This design was run with a modified .lib file in place of the original IHP SG13G2 PDK's. Gate delays, capacitances and power were changed (see the excerpt below), so these are not the results of the original IHP SG13G2. The PDK's .lef, .gds and wire RC files are unchanged.

==> config.mk <==
export PLATFORM = ihp-sg13g2
export DESIGN_NAME = serial_mag_comparator
export DESIGN_NICKNAME = d
export VERILOG_FILES = /design/src/rtl/sercmp_pkg.sv /design/src/rtl/sercmp_bit_counter.sv /design/src/rtl/serial_mag_comparator.sv
export SDC_FILE = /design/constraint.sdc
export NUM_CORES = 1
export LEC_CHECK = 0
export BUFFER_PORTS_ARGS = -buffer_cell sg13g2_buf_2
export CORE_AREA = 20 20 83 86
export CTS_BUF_LIST = sg13g2_buf_4
export CTS_CLUSTER_DIAMETER = 150
export DETAILED_ROUTE_END_ITERATION = 10
export DIE_AREA = 0 0 103 106
export LIB_FILES = /design/modified/sg13g2_stdcell_typ_1p20V_25C.lib
export SYNTH_ARGS = -nofsm -noshare
export SYNTH_HDL_FRONTEND = slang
export SYNTH_HIERARCHICAL = 1
export SYNTH_SLANG_ARGS = --single-unit
==> constraint.sdc <==
create_clock -name clk -period 1.8 [get_ports clk]
set_clock_uncertainty 0.05 [all_clocks]
set_input_delay 0 -clock clk [delete_from_list [all_inputs] [get_ports clk]]
set_output_delay 0 -clock clk [all_outputs]
set_load 0.05 [all_outputs]
==> src/rtl/sercmp_pkg.sv <==
// Shared types and helpers for the bit-serial magnitude comparator.
// Optional LSB-first operation is selected by the SERCMP_LSB_FIRST_EN macro in the top.
package sercmp_pkg;

   typedef enum logic [1:0] {
      IDLE  = 2'd0,
      SHIFT = 2'd1,
      DONE  = 2'd2
   } sercmp_state_t;

   typedef struct packed {
      logic eq;
      logic lt;
      logic gt;
   } cmp_result_t;

   function automatic int cnt_width(input int n);
      return $clog2(n);
   endfunction

endpackage

==> src/rtl/sercmp_bit_counter.sv <==
// Counts accepted bit pairs of one operand transfer; flags the final bit as it is accepted.
import sercmp_pkg::*;

module sercmp_bit_counter #(
   parameter int N = 16
) (
   input  logic                    clk,
   input  logic                    rst,
   input  logic                    clr,
   input  logic                    inc,
   output logic [cnt_width(N)-1:0] count,
   output logic                    last
);

   localparam int CW = cnt_width(N);

   assign last = inc && (count == CW'(N - 1));

   // Wrapping to zero on the final bit keeps non-power-of-two N consistent.
   always_ff @(posedge clk) begin
      if (rst) begin
         count <= '0;
      end else if (clr || last) begin
         count <= '0;
      end else if (inc) begin
         count <= count + 1'b1;
      end
   end

endmodule

==> src/rtl/serial_mag_comparator.sv <==
// Bit-serial unsigned magnitude comparator: two operands arrive one bit pair per cycle.
// Define SERCMP_LSB_FIRST_EN for LSB-first operand order (default is MSB first).
import sercmp_pkg::*;

module serial_mag_comparator #(
   parameter int N = 16
) (
   input  logic clk,
   input  logic rst,
   input  logic start,
   input  logic bit_valid,
   input  logic a_bit,
   input  logic b_bit,
   output logic busy,
   output logic result_valid,
   output logic eq,
   output logic lt,
   output logic gt
);

   localparam int CW = cnt_width(N);

   sercmp_state_t state, state_n;
   logic          decided, decided_n;
   logic          lt_r, lt_n;
   logic          gt_r, gt_n;
   logic          load_res;
   cmp_result_t   res_q;

   logic          cnt_clr;
   logic          cnt_inc;
   logic          cnt_last;
   logic [CW-1:0] bit_count;
   logic          final_bit;

   // Start always wins over bit_valid, so a bit offered with start is never counted.
   assign cnt_clr   = start;
   assign cnt_inc   = (state == SHIFT) && bit_valid && !start;
   assign final_bit = cnt_last && (bit_count == CW'(N - 1));

   sercmp_bit_counter #(.N(N)) u_bit_counter (
      .clk   (clk),
      .rst   (rst),
      .clr   (cnt_clr),
      .inc   (cnt_inc),
      .count (bit_count),
      .last  (cnt_last)
   );

   always_comb begin
      state_n   = state;
      decided_n = decided;
      lt_n      = lt_r;
      gt_n      = gt_r;
      load_res  = 1'b0;
      case (state)
         IDLE: begin
            if (start) begin
               decided_n = 1'b0;
               lt_n      = 1'b0;
               gt_n      = 1'b0;
               state_n   = SHIFT;
            end
         end
         SHIFT: begin
            if (start) begin
               decided_n = 1'b0;
               lt_n      = 1'b0;
               gt_n      = 1'b0;
            end else if (bit_valid) begin
`ifdef SERCMP_LSB_FIRST_EN
               // Later bits are more significant, so every difference overrides.
               if (a_bit != b_bit) begin
                  gt_n = a_bit;
                  lt_n = b_bit;
               end
`else
               if (!decided && (a_bit != b_bit)) begin
                  decided_n = 1'b1;
                  gt_n      = a_bit;
                  lt_n      = b_bit;
               end
`endif
               if (final_bit) begin
                  load_res = 1'b1;
                  state_n  = DONE;
               end
            end
         end
         DONE: begin
            if (start) begin
               decided_n = 1'b0;
               lt_n      = 1'b0;
               gt_n      = 1'b0;
               state_n   = SHIFT;
            end else begin
               state_n = IDLE;
            end
         end
         default: state_n = IDLE;
      endcase
   end

   always_ff @(posedge clk) begin
      if (rst) begin
         state   <= IDLE;
         decided <= 1'b0;
         lt_r    <= 1'b0;
         gt_r    <= 1'b0;
         res_q   <= '0;
      end else begin
         state   <= state_n;
         decided <= decided_n;
         lt_r    <= lt_n;
         gt_r    <= gt_n;
         // Result register is loaded as DONE is entered so it is valid with the strobe.
         if (load_res) begin
            res_q.eq <= !(lt_n || gt_n);
            res_q.lt <= lt_n;
            res_q.gt <= gt_n;
         end
      end
   end

   assign busy         = (state == SHIFT);
   assign result_valid = (state == DONE);
   assign eq           = res_q.eq;
   assign lt           = res_q.lt;
   assign gt           = res_q.gt;

endmodule

==> ihp-sg13g2_excerpts/config.mk <==
# Some lines of ihp-sg13g2/config.mk
# A value set with ?= is a default, which the design's own settings replace.
export DONT_USE_CELLS += \
sg13g2_lgcp_1 \
sg13g2_sighold \
sg13g2_slgcp_1 \
sg13g2_dfrbp_2
export IO_PLACER_V ?= Metal2
export IO_PLACER_H ?= Metal3
export MIN_ROUTING_LAYER    ?= Metal2
export MAX_ROUTING_LAYER    ?= Metal5
==> ihp-sg13g2_excerpts/tech.lef <==
# Some lines of ihp-sg13g2/lef/sg13g2_tech.lef
LAYER Metal1
  TYPE ROUTING ;
  DIRECTION HORIZONTAL ;
  PITCH 0.42 ;
  WIDTH 0.16 ;
END Metal1
LAYER Metal2
  TYPE ROUTING ;
  DIRECTION VERTICAL ;
  PITCH 0.48 ;
  WIDTH 0.20 ;
END Metal2
LAYER Metal3
  TYPE ROUTING ;
  DIRECTION HORIZONTAL ;
  PITCH 0.42 ;
  WIDTH 0.20 ;
END Metal3
LAYER Metal4
  TYPE ROUTING ;
  DIRECTION VERTICAL ;
  PITCH 0.48 ;
  WIDTH 0.20 ;
END Metal4
LAYER Metal5
  TYPE ROUTING ;
  DIRECTION HORIZONTAL ;
  PITCH 0.42 ;
  WIDTH 0.20 ;
END Metal5
# Some lines of ihp-sg13g2/lef/sg13g2_stdcell.lef
SITE CoreSite
  CLASS CORE ;
  SIZE 0.48 BY 3.78 ;
END CoreSite
==> ihp-sg13g2_excerpts/setRC.tcl <==
# Some lines of ihp-sg13g2/setRC.tcl
# kohm/um and pF/um, for estimates until the routed wires are extracted.
set_layer_rc -layer Metal2 -resistance 2.53519E-03 -capacitance 1.69121E-04
set_layer_rc -layer Metal3 -resistance 1.54329E-03 -capacitance 1.82832E-04
set_layer_rc -layer Metal4 -resistance 6.31424E-04 -capacitance 1.66454E-04
set_layer_rc -layer Metal5 -resistance 6.84051E-04 -capacitance 8.57431E-05
set_wire_rc -signal -resistance 2.07259E-03 -capacitance 1.73072E-04
set_wire_rc -clock -resistance 2.48603E-03 -capacitance 1.44812E-04
==> ihp-sg13g2_excerpts/modified/cells.lib <==
/* modified .lib (not the original values) */
/* An excerpt, not the whole library; the values are the modified ones that the flow read. Cells:
   for some kinds of gate, the type with the most instances after synthesis of the first run. Some
   cells of the worst setup path after synthesis of the first run are included. Delay tables are
   given for some arcs of that path, cut to the rows and columns near its slews and loads. Of an
   arc's conditions, only those that set its delay on the path are kept. Further tables are
   examples, with their first few index points only. Everything else is left out. */
/* /design/modified/sg13g2_stdcell_typ_1p20V_25C.lib (modified) */
library (sg13g2_stdcell_typ_1p20V_25C) {
  delay_model : table_lookup;
  capacitive_load_unit (1,pf);
  leakage_power_unit : "1pW";
  time_unit : "1ns";
  voltage_unit : "1V";
  nom_voltage : 1.2;
  power_lut_template (POWER_7x7ds1) {
    variable_1 : input_transition_time;
    variable_2 : total_output_net_capacitance;
  }
  lu_table_template (TIMING_DELAY_7x7ds1) {
    variable_1 : input_net_transition;
    variable_2 : total_output_net_capacitance;
  }
  power_lut_template (passive_POWER_7x1ds1) {
    variable_1 : input_transition_time;
  }
  cell (sg13g2_a21oi_1) {
    area : 9.072;
    cell_leakage_power : 65.2519;
    pin (Y) {
      direction : "output";
      function : "!((A1*A2)+B1)";
      max_capacitance : 0.3;
      timing () {
        related_pin : "A1";
        timing_sense : negative_unate;
        timing_type : combinational;
        cell_rise (TIMING_DELAY_7x7ds1) {
          index_1 ("0.0186, 0.0966, 0.174");
          index_2 ("0.001, 0.0234");
          values ( \
            "0.0497248, 0.189425", \
            "0.0770067, 0.223832", \
            "0.0919408, 0.252759" \
          );
        }
      }
    }
    pin (A1) {
      direction : "input";
      capacitance : 0.00313448;
    }
    pin (A2) {
      direction : "input";
      capacitance : 0.00317147;
    }
    pin (B1) {
      direction : "input";
      capacitance : 0.00299342;
    }
  }
  cell (sg13g2_and2_1) {
    area : 9.072;
    cell_leakage_power : 77.0616;
    pin (X) {
      direction : "output";
      function : "(A*B)";
      max_capacitance : 0.3;
      timing () {
        related_pin : "B";
        timing_sense : positive_unate;
        timing_type : combinational;
        cell_rise (TIMING_DELAY_7x7ds1) {
          index_1 ("0.0186, 0.0966, 0.174");
          index_2 ("0.001, 0.0234");
          values ( \
            "0.111966, 0.220737", \
            "0.160816, 0.270834", \
            "0.194119, 0.30603" \
          );
        }
      }
    }
    pin (A) {
      direction : "input";
      capacitance : 0.00259341;
    }
    pin (B) {
      direction : "input";
      capacitance : 0.00258684;
    }
  }
  cell (sg13g2_buf_8) {
    area : 23.5872;
    cell_leakage_power : 471.029;
    pin (X) {
      direction : "output";
      function : "A";
      max_capacitance : 2.4;
      timing () {
        related_pin : "A";
        timing_sense : positive_unate;
        timing_type : combinational;
        cell_rise (TIMING_DELAY_7x7ds1) {
          index_1 ("0.0186, 0.0966");
          index_2 ("0.001, 0.1872");
          values ( \
            "0.0933036, 0.214947", \
            "0.156443, 0.280051" \
          );
        }
      }
    }
    pin (A) {
      direction : "input";
      capacitance : 0.00728091;
    }
  }
  cell (sg13g2_dfrbpq_1) {
    area : 48.9888;
    cell_leakage_power : 357.361;
    pin (Q) {
      direction : "output";
      function : "IQ";
      max_capacitance : 0.3;
      timing () {
        related_pin : "CLK";
        timing_sense : non_unate;
        timing_type : rising_edge;
        cell_rise (TIMING_DELAY_7x7ds1) {
          index_1 ("0.0186, 0.0966");
          index_2 ("0.001, 0.0234, 0.039");
          values ( \
            "0.192264, 0.272514, 0.325793", \
            "0.238476, 0.319433, 0.372855" \
          );
        }
      }
    }
    pin (CLK) {
      direction : "input";
      capacitance : 0.0026035;
      internal_power () {
        rise_power (passive_POWER_7x1ds1) {
          index_1 ("0.0186, 0.0966");
          values ( \
            "0.00673855, 0.0065029" \
          );
        }
      }
    }
    pin (D) {
      direction : "input";
      capacitance : 0.00133444;
    }
    pin (RESET_B) {
      direction : "input";
      capacitance : 0.00478146;
    }
    ff (IQ,IQN) {
      clear : "RESET_B'";
      clocked_on : "CLK";
      next_state : "D";
    }
  }
  cell (sg13g2_inv_1) {
    area : 5.4432;
    cell_leakage_power : 31.5016;
    pin (Y) {
      direction : "output";
      function : "!(A)";
      max_capacitance : 0.3;
      timing () {
        related_pin : "A";
        timing_sense : negative_unate;
        timing_type : combinational;
        cell_rise (TIMING_DELAY_7x7ds1) {
          index_1 ("0.0186, 0.0966");
          index_2 ("0.001, 0.0234, 0.039");
          values ( \
            "0.0289962, 0.119705, 0.180673", \
            "0.0561651, 0.179604, 0.243002" \
          );
        }
      }
    }
    pin (A) {
      direction : "input";
      capacitance : 0.00286745;
    }
  }
  cell (sg13g2_mux2_1) {
    area : 18.144;
    cell_leakage_power : 201.998;
    pin (X) {
      direction : "output";
      function : "(!S*A0)+(S*A1)";
      max_capacitance : 0.3;
      timing () {
        related_pin : "S";
        timing_sense : negative_unate;
        timing_type : combinational;
        when : "(A0 * !A1)";
        cell_fall (TIMING_DELAY_7x7ds1) {
          index_1 ("0.0966, 0.174");
          index_2 ("0.001, 0.0234");
          values ( \
            "0.21671, 0.299876", \
            "0.243515, 0.326533" \
          );
        }
      }
    }
    pin (A0) {
      direction : "input";
      capacitance : 0.00297519;
    }
    pin (A1) {
      direction : "input";
      capacitance : 0.00308653;
    }
    pin (S) {
      direction : "input";
      capacitance : 0.00540383;
    }
  }
  cell (sg13g2_nand2_1) {
    area : 7.2576;
    pin (Y) {
      direction : "output";
      function : "!(A*B)";
      max_capacitance : 0.3;
      timing () {
        related_pin : "B";
        timing_sense : negative_unate;
        timing_type : combinational;
        cell_fall (TIMING_DELAY_7x7ds1) {
          index_1 ("0.0186, 0.0966");
          index_2 ("0.001, 0.0234");
          values ( \
            "0.0347103, 0.126893", \
            "0.0590975, 0.163409" \
          );
        }
      }
    }
    pin (A) {
      direction : "input";
      capacitance : 0.00291479;
    }
    pin (B) {
      direction : "input";
      capacitance : 0.0030079;
    }
  }
  cell (sg13g2_nand2b_1) {
    area : 9.072;
    cell_leakage_power : 101.608;
    pin (Y) {
      direction : "output";
      function : "!(!A_N*B)";
      max_capacitance : 0.3;
    }
    pin (A_N) {
      direction : "input";
      capacitance : 0.0022646;
    }
    pin (B) {
      direction : "input";
      capacitance : 0.00305562;
    }
  }
  cell (sg13g2_nor2_1) {
    area : 7.2576;
    pin (Y) {
      direction : "output";
      function : "!(A+B)";
      max_capacitance : 0.3;
      timing () {
        related_pin : "B";
        timing_sense : negative_unate;
        timing_type : combinational;
        cell_rise (TIMING_DELAY_7x7ds1) {
          index_1 ("0.0186, 0.0966");
          index_2 ("0.001, 0.0234");
          values ( \
            "0.0627353, 0.297155", \
            "0.103223, 0.359643" \
          );
        }
      }
    }
    pin (A) {
      direction : "input";
      capacitance : 0.00316231;
    }
    pin (B) {
      direction : "input";
      capacitance : 0.00303582;
    }
  }
  cell (sg13g2_nor2b_1) {
    area : 9.072;
    cell_leakage_power : 76.8522;
    pin (Y) {
      direction : "output";
      function : "!(A+!B_N)";
      max_capacitance : 0.3;
      internal_power () {
        related_pin : "B_N";
        rise_power (POWER_7x7ds1) {
          index_1 ("0.0186, 0.0966, 0.174");
          index_2 ("0.001, 0.0234, 0.039");
          values ( \
            "0.00331804, 0.00344523, 0.00343615", \
            "0.00324227, 0.00340508, 0.00347632", \
            "0.00321691, 0.00336645, 0.00337164" \
          );
        }
      }
    }
    pin (A) {
      direction : "input";
      capacitance : 0.00304042;
    }
    pin (B_N) {
      direction : "input";
      capacitance : 0.00235657;
    }
  }
  cell (sg13g2_o21ai_1) {
    area : 9.072;
    cell_leakage_power : 67.1192;
    pin (Y) {
      direction : "output";
      function : "!((A1+A2)*B1)";
      max_capacitance : 0.3;
      timing () {
        related_pin : "A1";
        timing_sense : negative_unate;
        timing_type : combinational;
        cell_rise (TIMING_DELAY_7x7ds1) {
          index_1 ("0.0186, 0.0966");
          index_2 ("0.001, 0.0234, 0.039");
          values ( \
            "0.0675099, 0.225863, 0.334294", \
            "0.0963018, 0.258592, 0.367309" \
          );
        }
      }
      internal_power () {
        related_pin : "B1";
        rise_power (POWER_7x7ds1) {
          index_1 ("0.0186, 0.0966, 0.174");
          index_2 ("0.001, 0.0234, 0.039");
          values ( \
            "0.00119104, 0.00155222, 0.00154686", \
            "0.00108318, 0.00138622, 0.00141363", \
            "0.00118746, 0.00128449, 0.00138039" \
          );
        }
      }
    }
    pin (A1) {
      direction : "input";
      capacitance : 0.00249495;
    }
    pin (A2) {
      direction : "input";
      capacitance : 0.00247204;
    }
    pin (B1) {
      direction : "input";
      capacitance : 0.00237513;
    }
  }
  cell (sg13g2_or2_1) {
    area : 9.072;
    cell_leakage_power : 65.4901;
    pin (X) {
      direction : "output";
      function : "(A+B)";
      max_capacitance : 0.3;
      timing () {
        related_pin : "A";
        timing_sense : positive_unate;
        timing_type : combinational;
        cell_fall (TIMING_DELAY_7x7ds1) {
          index_1 ("0.0186, 0.0966");
          index_2 ("0.001, 0.0234");
          values ( \
            "0.0899465, 0.152655", \
            "0.118425, 0.181931" \
          );
        }
      }
    }
    pin (A) {
      direction : "input";
      capacitance : 0.00246875;
    }
    pin (B) {
      direction : "input";
      capacitance : 0.00229712;
    }
  }
  cell (sg13g2_tiehi) {
    area : 7.2576;
    cell_leakage_power : 32.517;
    pin (L_HI) {
      direction : "output";
      function : "1";
    }
  }
  cell (sg13g2_xnor2_1) {
    area : 14.5152;
    cell_leakage_power : 97.3835;
    pin (Y) {
      direction : "output";
      function : "!(A^B)";
      max_capacitance : 0.3;
      timing () {
        related_pin : "A";
        timing_sense : non_unate;
        timing_type : combinational;
        cell_rise (TIMING_DELAY_7x7ds1) {
          index_1 ("0.0186, 0.0966");
          index_2 ("0.001, 0.0234, 0.039");
          values ( \
            "0.0598357, 0.205057, 0.303982", \
            "0.0901316, 0.240441, 0.339767" \
          );
        }
      }
    }
    pin (A) {
      direction : "input";
      capacitance : 0.00416012;
    }
    pin (B) {
      direction : "input";
      capacitance : 0.00376535;
    }
  }
}
# results with the modified .lib
# == After elaboration in Yosys (flattened, before gate mapping) ==
# Cells that the tools add are included.
# totals
regBits,12
latchBits,0
ram_bits,0
romBits,0
input_bits,6
out_inout_bits,5
word_cells,61
memories,0
# classes
n_addsub,1
multipliers,0
n_div,0
n_lt_le_gt_ge,0
eq_ne,11
n_shift,0
mux,25
n_bitwise,0
n_reduce_logical,16
# ops
op,count
two-way mux 1 bit,17
two-way mux 2 bit,4
AND reduction 4 bit,2
"inequality test 2 bit, second input constant",3
one-hot mux 1 bit (2 select lines),3
one-hot mux 2 bit (3 select lines),1
logical AND 1 bit,5
"adder 4 x 1 -> 4 bit, second input constant",1
"equality test 4 bit, second input constant",1
"inequality test 2 x 1 -> 1 bit, second input constant",2
OR reduction 2 bit,2
zero test 1 bit,3
"inequality test 3 x 2 -> 1 bit, second input constant",1
"inequality test 3 bit, second input constant",1
"equality test 2 x 1 -> 1 bit, second input constant",1
"equality test 2 bit, second input constant",1
zero test 2 bit,1
logical OR 1 bit,2
nonzero test 2 bit,1
inequality test 1 bit,1

# == Logic depth before layout (Yosys ltp) ==
# Gate-level depths: netlist of the first run.
# logic_depth
ltp_word,9
ltp_mapped,9
mapped_depth_nobuf,9

# == Hierarchy ==
# The synthesis of the first run kept the hierarchy.
# modules_own_cells
module,n_inst,cells_each,area_each_um2,seq_area_each_um2
serial_mag_comparator,1,57,883.6,391.9
sercmp_bit_counter,1,17,344.7,196.0

# == Worst setup path after synthesis of the first run ==
# Ideal clock, no wire load.
# synth_path
path_kind,register to register
from,register state[0]
to,register eq (netlist name)
setup_ns,0.154
t_arrival_ns,1.735
required_ns,1.596
setup_slack_ns,-0.139
stages_incl_launch_ff,10
n_path_buf,0
period_less_slack_ns,1.939
path_cell_list,dfrbpq_1 -> nand2b_2 -> nor2_1 -> and2_1 -> and4_1 -> and2_1 -> nand2_1 -> or2_1 -> nor2_1 -> mux2_1
# synth_via
elab_chain_cells,9
elab_cells_between_ends,16
classes_between,2 x eq/ne; 6 x mux; 8 x reduce/logical
# synth_rtl
element,line_no,source
"start, declared",serial_mag_comparator.sv:23,"sercmp_state_t state, state_n;"
"start signal, assigned",serial_mag_comparator.sv:112,state <= state_n;
equality test 2 x 1 -> 1 bit,serial_mag_comparator.sv:38,assign cnt_inc = (state == SHIFT) && bit_valid && !start;
logical AND 1 bit (2 in a row),serial_mag_comparator.sv:38,
net cnt_inc,serial_mag_comparator.sv:31,logic cnt_inc;
logical AND 1 bit,sercmp_bit_counter.sv:17,assign last = inc && (count == CW'(N - 1));
net cnt_last,serial_mag_comparator.sv:32,logic cnt_last;
logical AND 1 bit,serial_mag_comparator.sv:39,assign final_bit = cnt_last && (bit_count == CW'(N - 1));
two-way mux 1 bit,serial_mag_comparator.sv:84,if (final_bit) begin
two-way mux 1 bit,serial_mag_comparator.sv:70,end else if (bit_valid) begin
two-way mux 1 bit,serial_mag_comparator.sv:66,if (start) begin
two-way mux 1 bit,serial_mag_comparator.sv:56,case (state)
# The timed path passes the listed nets, and every way through them passes these cells.
# A chain may end at the register's enable or synchronous reset.

# == Final worst setup path of the first run ==
# layout_path
from,register state[1]
to,register gt (netlist name)
# layout_via
elab_chain_cells,9
elab_cells_between_ends,13
classes_between,2 x eq/ne; 5 x mux; 6 x reduce/logical
# layout_rtl
element,line_no
equality test 2 x 1 -> 1 bit,serial_mag_comparator.sv:38
logical AND 1 bit (2 in a row),serial_mag_comparator.sv:38
net cnt_inc,serial_mag_comparator.sv:31
logical AND 1 bit,sercmp_bit_counter.sv:17
net cnt_last,serial_mag_comparator.sv:32
logical AND 1 bit,serial_mag_comparator.sv:39
two-way mux 1 bit,serial_mag_comparator.sv:84
two-way mux 1 bit,serial_mag_comparator.sv:70
two-way mux 1 bit,serial_mag_comparator.sv:66
two-way mux 1 bit,serial_mag_comparator.sv:56
# The timed path passes the listed nets, and every way through them passes these cells.

# == Use of the excerpt's cells after synthesis of the first run ==
# synth_cell_usage
lib_cell,count,total_area_um2
dfrbpq_1,12,587.9
o21ai_1,7,63.5
nor2b_1,6,54.4
a21oi_1,5,45.4
nor2_1,5,36.3
xnor2_1,3,43.5
and2_1,3,27.2
or2_1,3,27.2
inv_1,3,16.3
nand2b_1,2,18.1
nand2_1,2,14.5
tiehi,2,14.5
buf_8,1,23.6
mux2_1,1,18.1
other types (15),19,237.6
total,74,1228.3

# == Worst setup path after synthesis of the first run, arc by arc ==
# Ideal clock, no wire load.
# synth_path_start
path_kind,register to register
launch_clock_arrival_ns,0.0000
# synth_arcs
lib_cell,arc,edge_in_out,input_slew_ns,fanout,load_pF,cell_delay_ns
dfrbpq_1,CLK -> Q,rise -> rise,0.0000,5,0.0178,0.2412
nand2b_2,B -> Y,rise -> fall,0.1002,5,0.0166,0.0899
nor2_1,B -> Y,fall -> rise,0.0726,2,0.0058,0.1448
and2_1,B -> X,rise -> rise,0.1339,4,0.0129,0.2356
and4_1,B -> X,rise -> rise,0.1048,2,0.0064,0.2841
and2_1,B -> X,rise -> rise,0.0832,1,0.0031,0.1628
nand2_1,B -> Y,rise -> fall,0.0448,2,0.0084,0.0749
or2_1,A -> X,fall -> fall,0.0698,5,0.0130,0.1426
nor2_1,B -> Y,fall -> rise,0.0571,1,0.0054,0.1315
mux2_1,S -> X,rise -> fall,0.1238,1,0.0013,0.2274
# synth_capture
t_arrival_ns,1.7348
required_ns,1.5963
setup_slack_ns,-0.1385

# results with the modified .lib
==> results of run 1 <==
-- layout by cell type, fill, tap and decap left out, types with 4 or more instances in the layout --
cell type,synthesis,layout
a21oi_1,5,4
o21ai_1,7,7
nor2b_1,6,6
tiehi,2,12
buf_2,0,12
buf_1,0,10
dfrbpq_1,12,10
inv_1,3,4
dlygate4sd3_1,0,5
-- what timing repair did --
action / in CTS / in global routing
pin swaps: 3 / 4
setup endpoints to repair: 2 / 4
endpoints found under the hold margin: 7 / 1
gates cloned: 0 / 0
gates resized for setup: 1 / 4
hold buffers: 4 / 1
setup buffers: 4 / 0
-- logic make-up after synthesis --
kind of cell,after synthesis
flops,12
mux,1
buf+inv,4
other cells,2
xor+xnor,5
simple gates,36
compound gates,14
-- state kept, by name, indices dropped and copies added, names as in the netlist --
| name | flops |
|---|---|
| u_bit_counter/count | 4 |
| state | 2 |
| decided | 1 |
| eq | 1 |
| gt | 1 |
| gt_r | 1 |
| lt | 1 |
| lt_r | 1 |
-- through the flow --
stage,instance area (µm²),power [µW],cells,setup TNS (ns)
floorplan,1310,245,84,-0.0218
global placement,1440,258,101,0
detailed placement,1440,258,101,-0.0338
CTS,1580,373,113,-0.120
global route,1620,387,114,-0.476
finish,1620,368,114,-0.0573
-- synthesized netlist by cell type (2+ instances only) --
cell type,number
nor2_1,5
xor2_1,2
inv_1,3
tiehi,2
nand2_1,2
o21ai_1,7
dfrbpq_1,12
nand2b_1,2
xnor2_1,3
and2_1,3
or2_1,3
nor2b_1,6
a21oi_1,5
nor3_1,4
-- worst register-to-register path, delay by kind of cell, from the launching register on --
kind	cells	stage delay, ns
and+or+nand+nor	8	1.19
DFF	1	0.25
buffers and inverters	1	0.14
AOI/OAI and AO/OA	1	0.06
-- area by class of cell --
| cell class | count | area, µm² | share of cell area, % |
|---|---|---|---|
| timing repair buffer | 27 | 263 | 16.3 |
| clock inverter | 1 | 5.44 | 0.337 |
| multi-input combinational | 56 | 610 | 37.7 |
| clock buffer | 3 | 43.5 | 2.69 |
| sequential | 12 | 591 | 36.6 |
| tie | 12 | 87.1 | 5.39 |
| inverter | 3 | 16.3 | 1.01 |
-- power by group --
group	internal [µW]	switching (µW)
clock	48.9	58.8
sequential	219	1.37
combinational	15.0	24.2
-- per-layer routing --
metal	GRT usage [%]	vias up	wire length, µm
Metal5	0	-	0
Metal1	-	330	-
Metal3	5.37	10	1100
Metal2	6.99	261	1190
Metal4	0.230	0	52
-- worst max-delay path by stage --
stage          end      from  cells past startpoint  slack (ns)
2_1_floorplan   eq  state[1]                      9       -0.02
3_3_place_gp    eq  state[1]                      9        0.02
3_5_place_dp    eq  state[1]                      9       -0.03
4_1_cts         gt  state[1]                     10       -0.04
5_1_grt         gt  state[1]                     10       -0.15
6_report        gt  state[1]                     10       -0.04
==> summary.txt, run 1 <==
Timing
  • Fin. max-slew vios: 0
  • Max-fanout violation count: 0
  • Slew margin rel.: 90.0%
  • Tightest Pin Transition: around 0.25 ns
  • Final setup violation count: 2
  • Fin. Hold Viols: 0
  • Final period util: 102%
  • RSZ-0062 raised after global routing: true
  • Crit path time final: 1.84 ns
  • WHS: 0.0162 ns
  • Worst Setup Slack, final: -0.0399 ns
  • Fmax: 544 MHz

Global route
  • First-pass GRT wire length: 3610 µm
  • All-Layer GR Usage: 3.08%
  • GRT Residual Overflow: 0
  • Initial antenna violation count: 0
  • Largest net degree at the start of global routing: 8
  • Vias in the first global route: 612

Yosys
  • Synth area leader: dfrbpq_1
  • Compound-Gate Fraction of Synth Area: 10.8%
  • Main combinational cell family by area after synthesis: simple AND/OR/NAND/NOR gates
  • Synthesized area: about 0.0012 mm²
  • Simple-gate share of the synthesized area: 29.5%
  • Ys Warns: 4
  • Post-synthesis xor/xnor area fraction: 5.91%
  • Avg Inst Size Synth: approximately 17 µm²
  • Top-area cell type share of the netlist area: a little under half
  • Synth area leaders: dfrbpq_1 (48%), o21ai_1 (5.2%), nor2b_1 (4.4%), a21oi_1 (3.7%), xnor2_1 (3.5%)
  • Mux share of post-synthesis cell area: under 10%
  • Sequential-to-total area share from yosys stat: between 40 and 50%
  • Unique masters post-synth: 29
  • Top_reg_cell synth: dfrbpq_1
  • Synthesized instance count: 74
  • Yosys reg bits: 12

Routing
  • Initial drt markers: 26
  • Routed len/inst: around 21 µm
  • Number of antenna-violating nets in the routed design: 0
  • Wirelength, routed: 2340 µm
  • Drt first pass iters: 4
  • Post-route DRC: 0
  • Vias: 601
  • DR vias/cell: 5.27

Power and ir drop
  • Leak: 0.0799 µW
  • Power Dens Cells: 227 mW/mm²
  • Peak VDD IR: 1.95 mV

Place
  • Setup WS pre-CTS: -0.0338 ns
  • GPL Wtd Cong: 0.489
  • Port bufs: 10
  • DPL Wire Length: 1720 µm

Critical path
  • Cells on worst reg2reg path: 10
  • CP peak stage delay: between 0.2 and 0.3 ns
  • Critical path type: flop to flop
  • CP Launch Type: flop
  • R2r setup slk: -0.04 ns
  • Cells along the critical path: nand2b_2, nor2_2, and2_1, and4_1, and2_1, nand2_2, or2_1, buf_1, or4_1, a21oi_1
  • WP buf/inv: 1
  • Top delay family on crit path: simple AND/OR/NAND/NOR gates
  • Cell mode on critical path: and2_1
  • RR Startpoint: state[1]
  • Slowest-stage cell, CP: dfrbpq_2
  • WP data arrival: 1.95 ns
  • R2r endpoint: gt
  • Critical path required time: 1.91 ns
  • Crit. End Element: flop
  • CP Max Fanout: 3

Finish
  • Ant. Diodes: 0
  • Layout cell share with drive strength beyond 1: between 20% and 30%
  • Area grow syn2layout: 31.6%
  • Filler instances: 247
  • Final nets: 121
  • Final Util: 42.8%

Clock network
  • Clock-pin slew on the worst setup and hold paths: 0.08 ns
  • CTS sink cnt: 12
  • Total CTS buffers: 3
  • CTS tree: done
  • Root Driver: buf_4
  • H-tree depth: 1
  • Clock Latency Late Sink: 0.31 ns
  • Clock buffer depth: 2

Worst hold path
  • Hold path depth: 3
  • Critical hold path startpoint: rst
  • Worst hold path type: input pin to flop
  • Hold Path End: gt

Floorplanning
  • Die area: approximately 0.011 mm²
  • Initial Util: 32.5%
  • Die Wd: between 100 and 150 µm
  • Die height: 106 µm
  • # Taps: 0
  • Core area: 0.00377 mm²
  • Row count: 16
  • I/O pin total: 11

Run status
  • Failing checks: negative setup slack
  • Outcome: finished with violations

Job
  • Maxcap violations: 0
Power figures use the tool's default switching activity.
==> run 2, diff against run 1 <==
- RECOVER_POWER: unset -> 50
# results with the modified .lib
==> summary.txt, run 2 (synthesized netlist as in run 1, its figures left out) <==
Power and ir drop
  • Pint: 283 µW (about the same)
  • Leak: 0.0798 µW (about the same)
  • Sw Ratio: 22.9% (about the same)
  • Seq pwr share: 60.0% (about the same)
  • Sw Pwr: 84.2 µW (-0.12%)
  • Peak VDD IR: 1.95 mV (about the same)
  • Power Dens Cells: 228 mW/mm² (+0.43%)
  • Combinational share of power: 10.7% (about the same)
  • Clock group share of total power: 29.3% (about the same)
  • Power Total: 368 µW (about the same)

Finish
  • Final Util: 42.6% (-0.19 points)
  • Layout cell share with drive strength beyond 1: 19.3% (-3.5 points)
  • FF+latch area: 591 µm² (unchanged)
  • Largest Register: u_bit_counter/count
  • Area grow syn2layout: 31.0%
  • Leading cell type in the layout, fill and taps excluded: buf_1
  • Flip-flop count of the largest register after layout: 4 (unchanged)
  • Top Registers: u_bit_counter/count (4), state (2)
  • Highest-count cells in the layout ignoring fill and taps: buf_1 (14), tiehi (12), dfrbpq_1 (10), buf_2 (8), o21ai_1 (7)
  • Final nets: 121 (unchanged)
  • Ant. Diodes: 0 (unchanged)
  • Filler instances: 249 (+0.81%)
  • Cell Count, Final, Fillers Out: 114 (unchanged)
  • Area of the multi-input gates: 610 µm² (unchanged)

Timing
  • Fin. max-slew vios: 0 (unchanged)
  • Final period util: 102% (about the same)
  • Fmax: 544 MHz (about the same)
  • RSZ-0062 raised after global routing: true
  • Tightest Pin Transition: 0.366 ns (+0.116 ns)
  • Fin. Hold Viols: 0 (unchanged)
  • Sum of negative setup slack: -0.0551 ns (+0.00223 ns)
  • Slew margin rel.: 85.4% (-4.6 points)
  • Worst Setup Slack, final: -0.0387 ns (+0.00123 ns)
  • Crit path time final: 1.84 ns (-0.00123 ns)
  • Final setup violation count: 2 (unchanged)
  • Max-fanout violation count: 0 (unchanged)

Clock network
  • Clock buffer depth: 2 (unchanged)
  • Clock-pin slew on the worst setup and hold paths: 0.08 ns (about the same)
  • CTS tree: done
  • Total CTS buffers: 3 (unchanged)
  • Root Driver: buf_4
  • Clock Latency Late Sink: 0.31 ns (about the same)
  • CTS sink cnt: 12 (unchanged)
  • H-tree depth: 1 (unchanged)

Place
  • Port bufs: 10 (unchanged)
  • DPL Wire Length: 1720 µm (unchanged)
  • GPL Wtd Cong: 0.489 (unchanged)
  • Setup WS pre-CTS: -0.0338 ns (unchanged)
  • Placed cells: 101 (unchanged)

Routing
  • DR vias/cell: 5.25 (-0.50%)
  • Vias: 598 (-0.50%)
  • Initial drt markers: 24 (-7.7%)
  • Number of antenna-violating nets in the routed design: 0 (unchanged)
  • Wirelength, routed: 2330 µm (-0.38%)
  • Post-route DRC: 0 (unchanged)
  • Drt first pass iters: 4 (unchanged)
  • Routed len/inst: 20.5 µm (-0.38%)

Floorplanning
  • Die height: 106 µm (unchanged)
  • Die Wd: 103 µm (unchanged)
  • Row count: 16 (unchanged)
  • Die area: 0.0109 mm² (unchanged)
  • # Taps: 0 (unchanged)
  • I/O pin total: 11 (unchanged)
  • Core area: 0.00377 mm² (unchanged)
  • Initial Util: 32.5% (unchanged)

Critical path
  • CP Launch Type: flop
  • Cells on worst reg2reg path: 10 (unchanged)
  • Crit. End Element: flop
  • Critical path required time: 1.91 ns (about the same)
  • CP Max Fanout: 3 (unchanged)
  • WP data arrival: 1.95 ns (about the same)
  • Critical path type: flop to flop
  • R2r setup slk: -0.04 ns (about the same)

Global route
  • Vias in the first global route: 612 (unchanged)
  • GRT Residual Overflow: 0 (unchanged)
  • All-Layer GR Usage: 3.08% (unchanged)
  • Initial antenna violation count: 0 (unchanged)
  • Largest net degree at the start of global routing: 8 (unchanged)
  • First-pass GRT wire length: 3610 µm (unchanged)

Run status
  • Failing checks: negative setup slack
  • Outcome: finished with violations

Worst hold path
  • Worst hold path type: input pin to flop
  • Hold path depth: 3 (unchanged)

Job
  • Maxcap violations: 0 (unchanged)
==> run 2: final timing paths <==
kind	start	to
min	rst	gt
max reg2reg	state[1]	gt
max	state[1]	gt
min reg2reg	gt	gt
==> run 2: routing by layer <==
layer   wire, µm  GRT usage, %  part of all wire (%)  vias up
Metal2      1190          6.99                    51      258
Metal5         0             0                     0        -
Metal3      1090          5.37                    47       10
Metal4        52         0.230                   2.2        0
Metal1         -             -                     -      330
==> run 2: layout make-up <==
class	count	area share, %
clock inverter	1	0.338
clock buffer	3	2.71
timing repair buffer	27	15.9
multi-input combinational	56	37.9
sequential	12	36.8
inverter	3	1.01
tie	12	5.41
==> run 2: timing repair <==
item	4_1_cts	5_1_grt
hold endpoints to repair	7	1
resized for setup	1	4
setup endpoints to repair	2	4
hold buffers	4	1
pin swaps	3	4
setup buffers	4	0
==> run 2: power by group through the flow <==
stage	clock (µW)	sequential, µW	combinational, µW
after global routing	123	220	44.1
after global placement	0	226	32.1
after detailed placement	0	226	32.5
after CTS	115	220	37.3
final	108	221	39.2
after floorplan	0	226	19.4
==> run 2: stage by stage <==
stage,area [µm²],hold slack [ns]
CTS,1580,0.000420
global route,1610,0.0278
floorplan,1310,0.0321
detailed placement,1440,0.303
finish,1610,0.0142
global placement,1440,0.294
==> run 2: worst max-delay path, cell delays in order (launching register included) <==
cell and delay, ns:
dfrbpq_2 0.25, nand2b_2 0.11, nor2_2 0.09, and2_1 0.19
and4_1 0.25, and2_1 0.18, nand2_2 0.07, or2_1 0.14
buf_1 0.14, or4_1 0.16, a21oi_1 0.06
==> run 3, diff against run 2 <==
- ABC_AREA: unset -> 1
# results with the modified .lib
==> summary.txt, run 3 <==
Run status
  • Outcome: finished clean

Finish
  • Filler instances: 257 (+3.2%)
  • Area of the multi-input gates: 515 µm² (-15%)
  • Final Util: 42.1% (-0.58 points)
  • Flip-flop count of the largest register after layout: 4 (unchanged)
  • Leading cell type in the layout, fill and taps excluded: nand2_1
  • Final Cell Area: 0.00159 mm² (-1.4%)
  • Area grow syn2layout: 27.2%
  • Largest Register: u_bit_counter/count
  • Layout cell share with drive strength beyond 1: 18.0% (-1.3 points)
  • FF+latch area: 591 µm² (unchanged)
  • Top Registers: u_bit_counter/count (4), state (2)
  • Ant. Diodes: 0 (unchanged)
  • Final nets: 141 (+17%)
  • Highest-count cells in the layout ignoring fill and taps: nand2_1 (23), inv_1 (19), buf_1 (15), nand3_1 (13), tiehi (12)

Critical path
  • RR Startpoint: state[0]
  • Crit. End Element: flop
  • Critical path type: flop to flop
  • CP Launch Type: flop
  • WP data arrival: 1.85 ns (-0.10 ns)
  • R2r setup slk: 0.04 ns (+0.08 ns)
  • Crit path capture: lt
  • R2r endpoint: lt
  • CP Max Fanout: 5 (+2)
  • Cells on worst reg2reg path: 14 (+4)
  • Critical path required time: 1.89 ns (-0.02 ns)
  • CP startpoint: state[0]

Clock network
  • Clock Latency Late Sink: 0.31 ns (about the same)
  • Clock buffer depth: 2 (unchanged)
  • CTS tree: done
  • CTS sink cnt: 12 (unchanged)
  • Root Driver: buf_4
  • H-tree depth: 1 (unchanged)
  • Total CTS buffers: 3 (unchanged)
  • Clock-pin slew on the worst setup and hold paths: 0.08 ns (about the same)

Timing
  • Crit path time final: 1.76 ns (-0.0810 ns)
  • Final setup violation count: 0 (-2)
  • Fmax: 569 MHz (+4.6%)
  • Fin. Hold Viols: 0 (unchanged)
  • WHS: 0.0636 ns (+0.0494 ns)
  • Max-fanout violation count: 0 (unchanged)
  • Final period util: 97.7% (-4.5 points)
  • Slew margin rel.: 84.9% (-0.47 points)
  • RSZ-0062 raised after global routing: true
  • Tightest Pin Transition: 0.378 ns (+0.0118 ns)
  • Fin. max-slew vios: 0 (unchanged)

Yosys
  • Synthesized area: 0.00125 mm² (+1.6%)
  • Unique masters post-synth: 16 (-45%)
  • Synth area leaders: dfrbpq_1 (47%), nand2_1 (15%), inv_1 (10%), nand3_1 (9.4%), a21oi_1 (3.6%)
  • Top_reg_cell synth: dfrbpq_1
  • Synthesized instance count: 97 (+31%)
  • Most common cell in the netlist: nand2_1
  • Synth area leader: dfrbpq_1
  • Ys Warns: 4 (unchanged)
  • Avg Inst Size Synth: 12.9 µm² (-22%)
  • Top-area cell type share of the netlist area: 47.1% (-0.77 points)
  • Yosys reg bits: 12 (unchanged)
  • Synth top cells by count: nand2_1 (25), inv_1 (23), nand3_1 (13)
  • Sequential-to-total area share from yosys stat: 47.1% (-0.77 points)

Routing
  • Routed len/inst: 17.1 µm (-17%)
  • Vias: 637 (+6.5%)
  • Wirelength, routed: 2270 µm (-2.7%)
  • Initial drt markers: 29 (+21%)
  • Drt first pass iters: 4 (unchanged)
  • Post-route DRC: 0 (unchanged)
  • DR vias/cell: 4.79 (-8.7%)
  • Number of antenna-violating nets in the routed design: 0 (unchanged)

Place
  • DPL Wire Length: 1710 µm (-0.80%)
  • GPL Wtd Cong: 0.498 (+1.8%)
  • Port bufs: 10 (unchanged)
  • Post-Place Cell Area: 0.00143 mm² (-0.25%)

Global route
  • Largest net degree at the start of global routing: 7 (-1)
  • GRT Residual Overflow: 0 (unchanged)
  • Vias in the first global route: 640 (+4.6%)
  • Initial antenna violation count: 0 (unchanged)
  • All-Layer GR Usage: 3.04% (-0.039 points)
  • First-pass GRT wire length: 3640 µm (+0.80%)

Floorplanning
  • I/O pin total: 11 (unchanged)
  • # Taps: 0 (unchanged)
  • Die area: 0.0109 mm² (unchanged)
  • Die Wd: 103 µm (unchanged)
  • Core area: 0.00377 mm² (unchanged)
  • Die height: 106 µm (unchanged)
  • Row count: 16 (unchanged)
  • Initial Util: 33.1% (+0.53 points)

Worst hold path
  • Worst hold path type: input pin to flop

Job
  • Maxcap violations: 0 (unchanged)

Power and ir drop
  • Leak: 0.0795 µW (-0.41%)
  • Peak VDD IR: 1.17 mV (-40%)
  • Power Dens Cells: 227 mW/mm² (-0.43%)
-- run 3: changes by cell type after synthesis, sizes merged, moves of 3 or more --
cell   before  now
nand3       1   13
inv         3   25
and2        3    0
o21ai       7    3
nor3        5    0
nand2       2   27
or2         4    0
nor2b       6    0
-- run 3: final cells by class --
cell class | count | area share, %
Sequential cell | 12 | 37.3
Inverter | 25 | 9.71
Tie cell | 12 | 5.49
Timing Repair Buffer | 23 | 12.3
Clock buffer | 3 | 2.74
Multi-Input combinational cell | 58 | 32.5
-- run 3: routing by layer --
metal | GRT usage (%) | wire (µm)
Metal5 | 0 | 0
Metal4 | 0 | 49
Metal3 | 4.44 | 921
Metal2 | 8.32 | 1300
-- run 3: critical path, stage by stage (launching register included) --
cell and delay (ns):
dfrbpq_2 0.28, nand3_1 0.11, inv_2 0.06, nand2_2 0.05, inv_2 0.04, nand3_1 0.09, inv_1 0.07, nand3_1 0.12
inv_2 0.07, nand2_2 0.06, nor2_2 0.12, nand3_1 0.14, inv_2 0.10, nand3_1 0.12, a21oi_1 0.11
-- run 3: how the worst min path moves through the flow --
stage,from,cells after the start,to
finish,a_bit,6,gt_r
global route,a_bit,6,gt_r
CTS,a_bit,6,gt_r
detailed placement,rst,2,decided
global placement,rst,2,decided
floorplan,rst,1,decided
-- run 3: per-stage QoR --
step           cells  TNS (ns)  power [µW]  worst slack, ns
5_1_grt          133    -0.486         379           -0.137
2_1_floorplan    107         0         246           0.0645
4_1_cts          128         0         360           0.0172
3_5_place_dp     120   -0.0412         258          -0.0358
3_3_place_gp     120         0         257           0.0365
6_report         133         0         361           0.0423
-- run 3: cells by family (layout without fill, tap and decap cells) --
kind of cell,after synthesis,in the layout,share of synthesized area [%]
flops,12,12,47.1
xor+xnor,2,2,2.33
other cells,2,12,1.16
buf+inv,25,51,11.5
compound gates,8,8,5.81
simple gates,48,48,32.1
-- run 3: timing repair --
action | 4_1_cts | 5_1_grt
hold buffers | 2 | 0
gates resized for setup | 1 | 9
setup buffers | 3 | 5
endpoints found under the setup margin | 2 | 4
pin swaps | 4 | 4
endpoints found under the hold margin | 2 | 0
-- run 3: power by group --
group          total (µW)  switching [µW]  internal [µW]
logic                34.2            25.1           9.12
registers             222            1.81            220
clock network         105            57.2           47.7
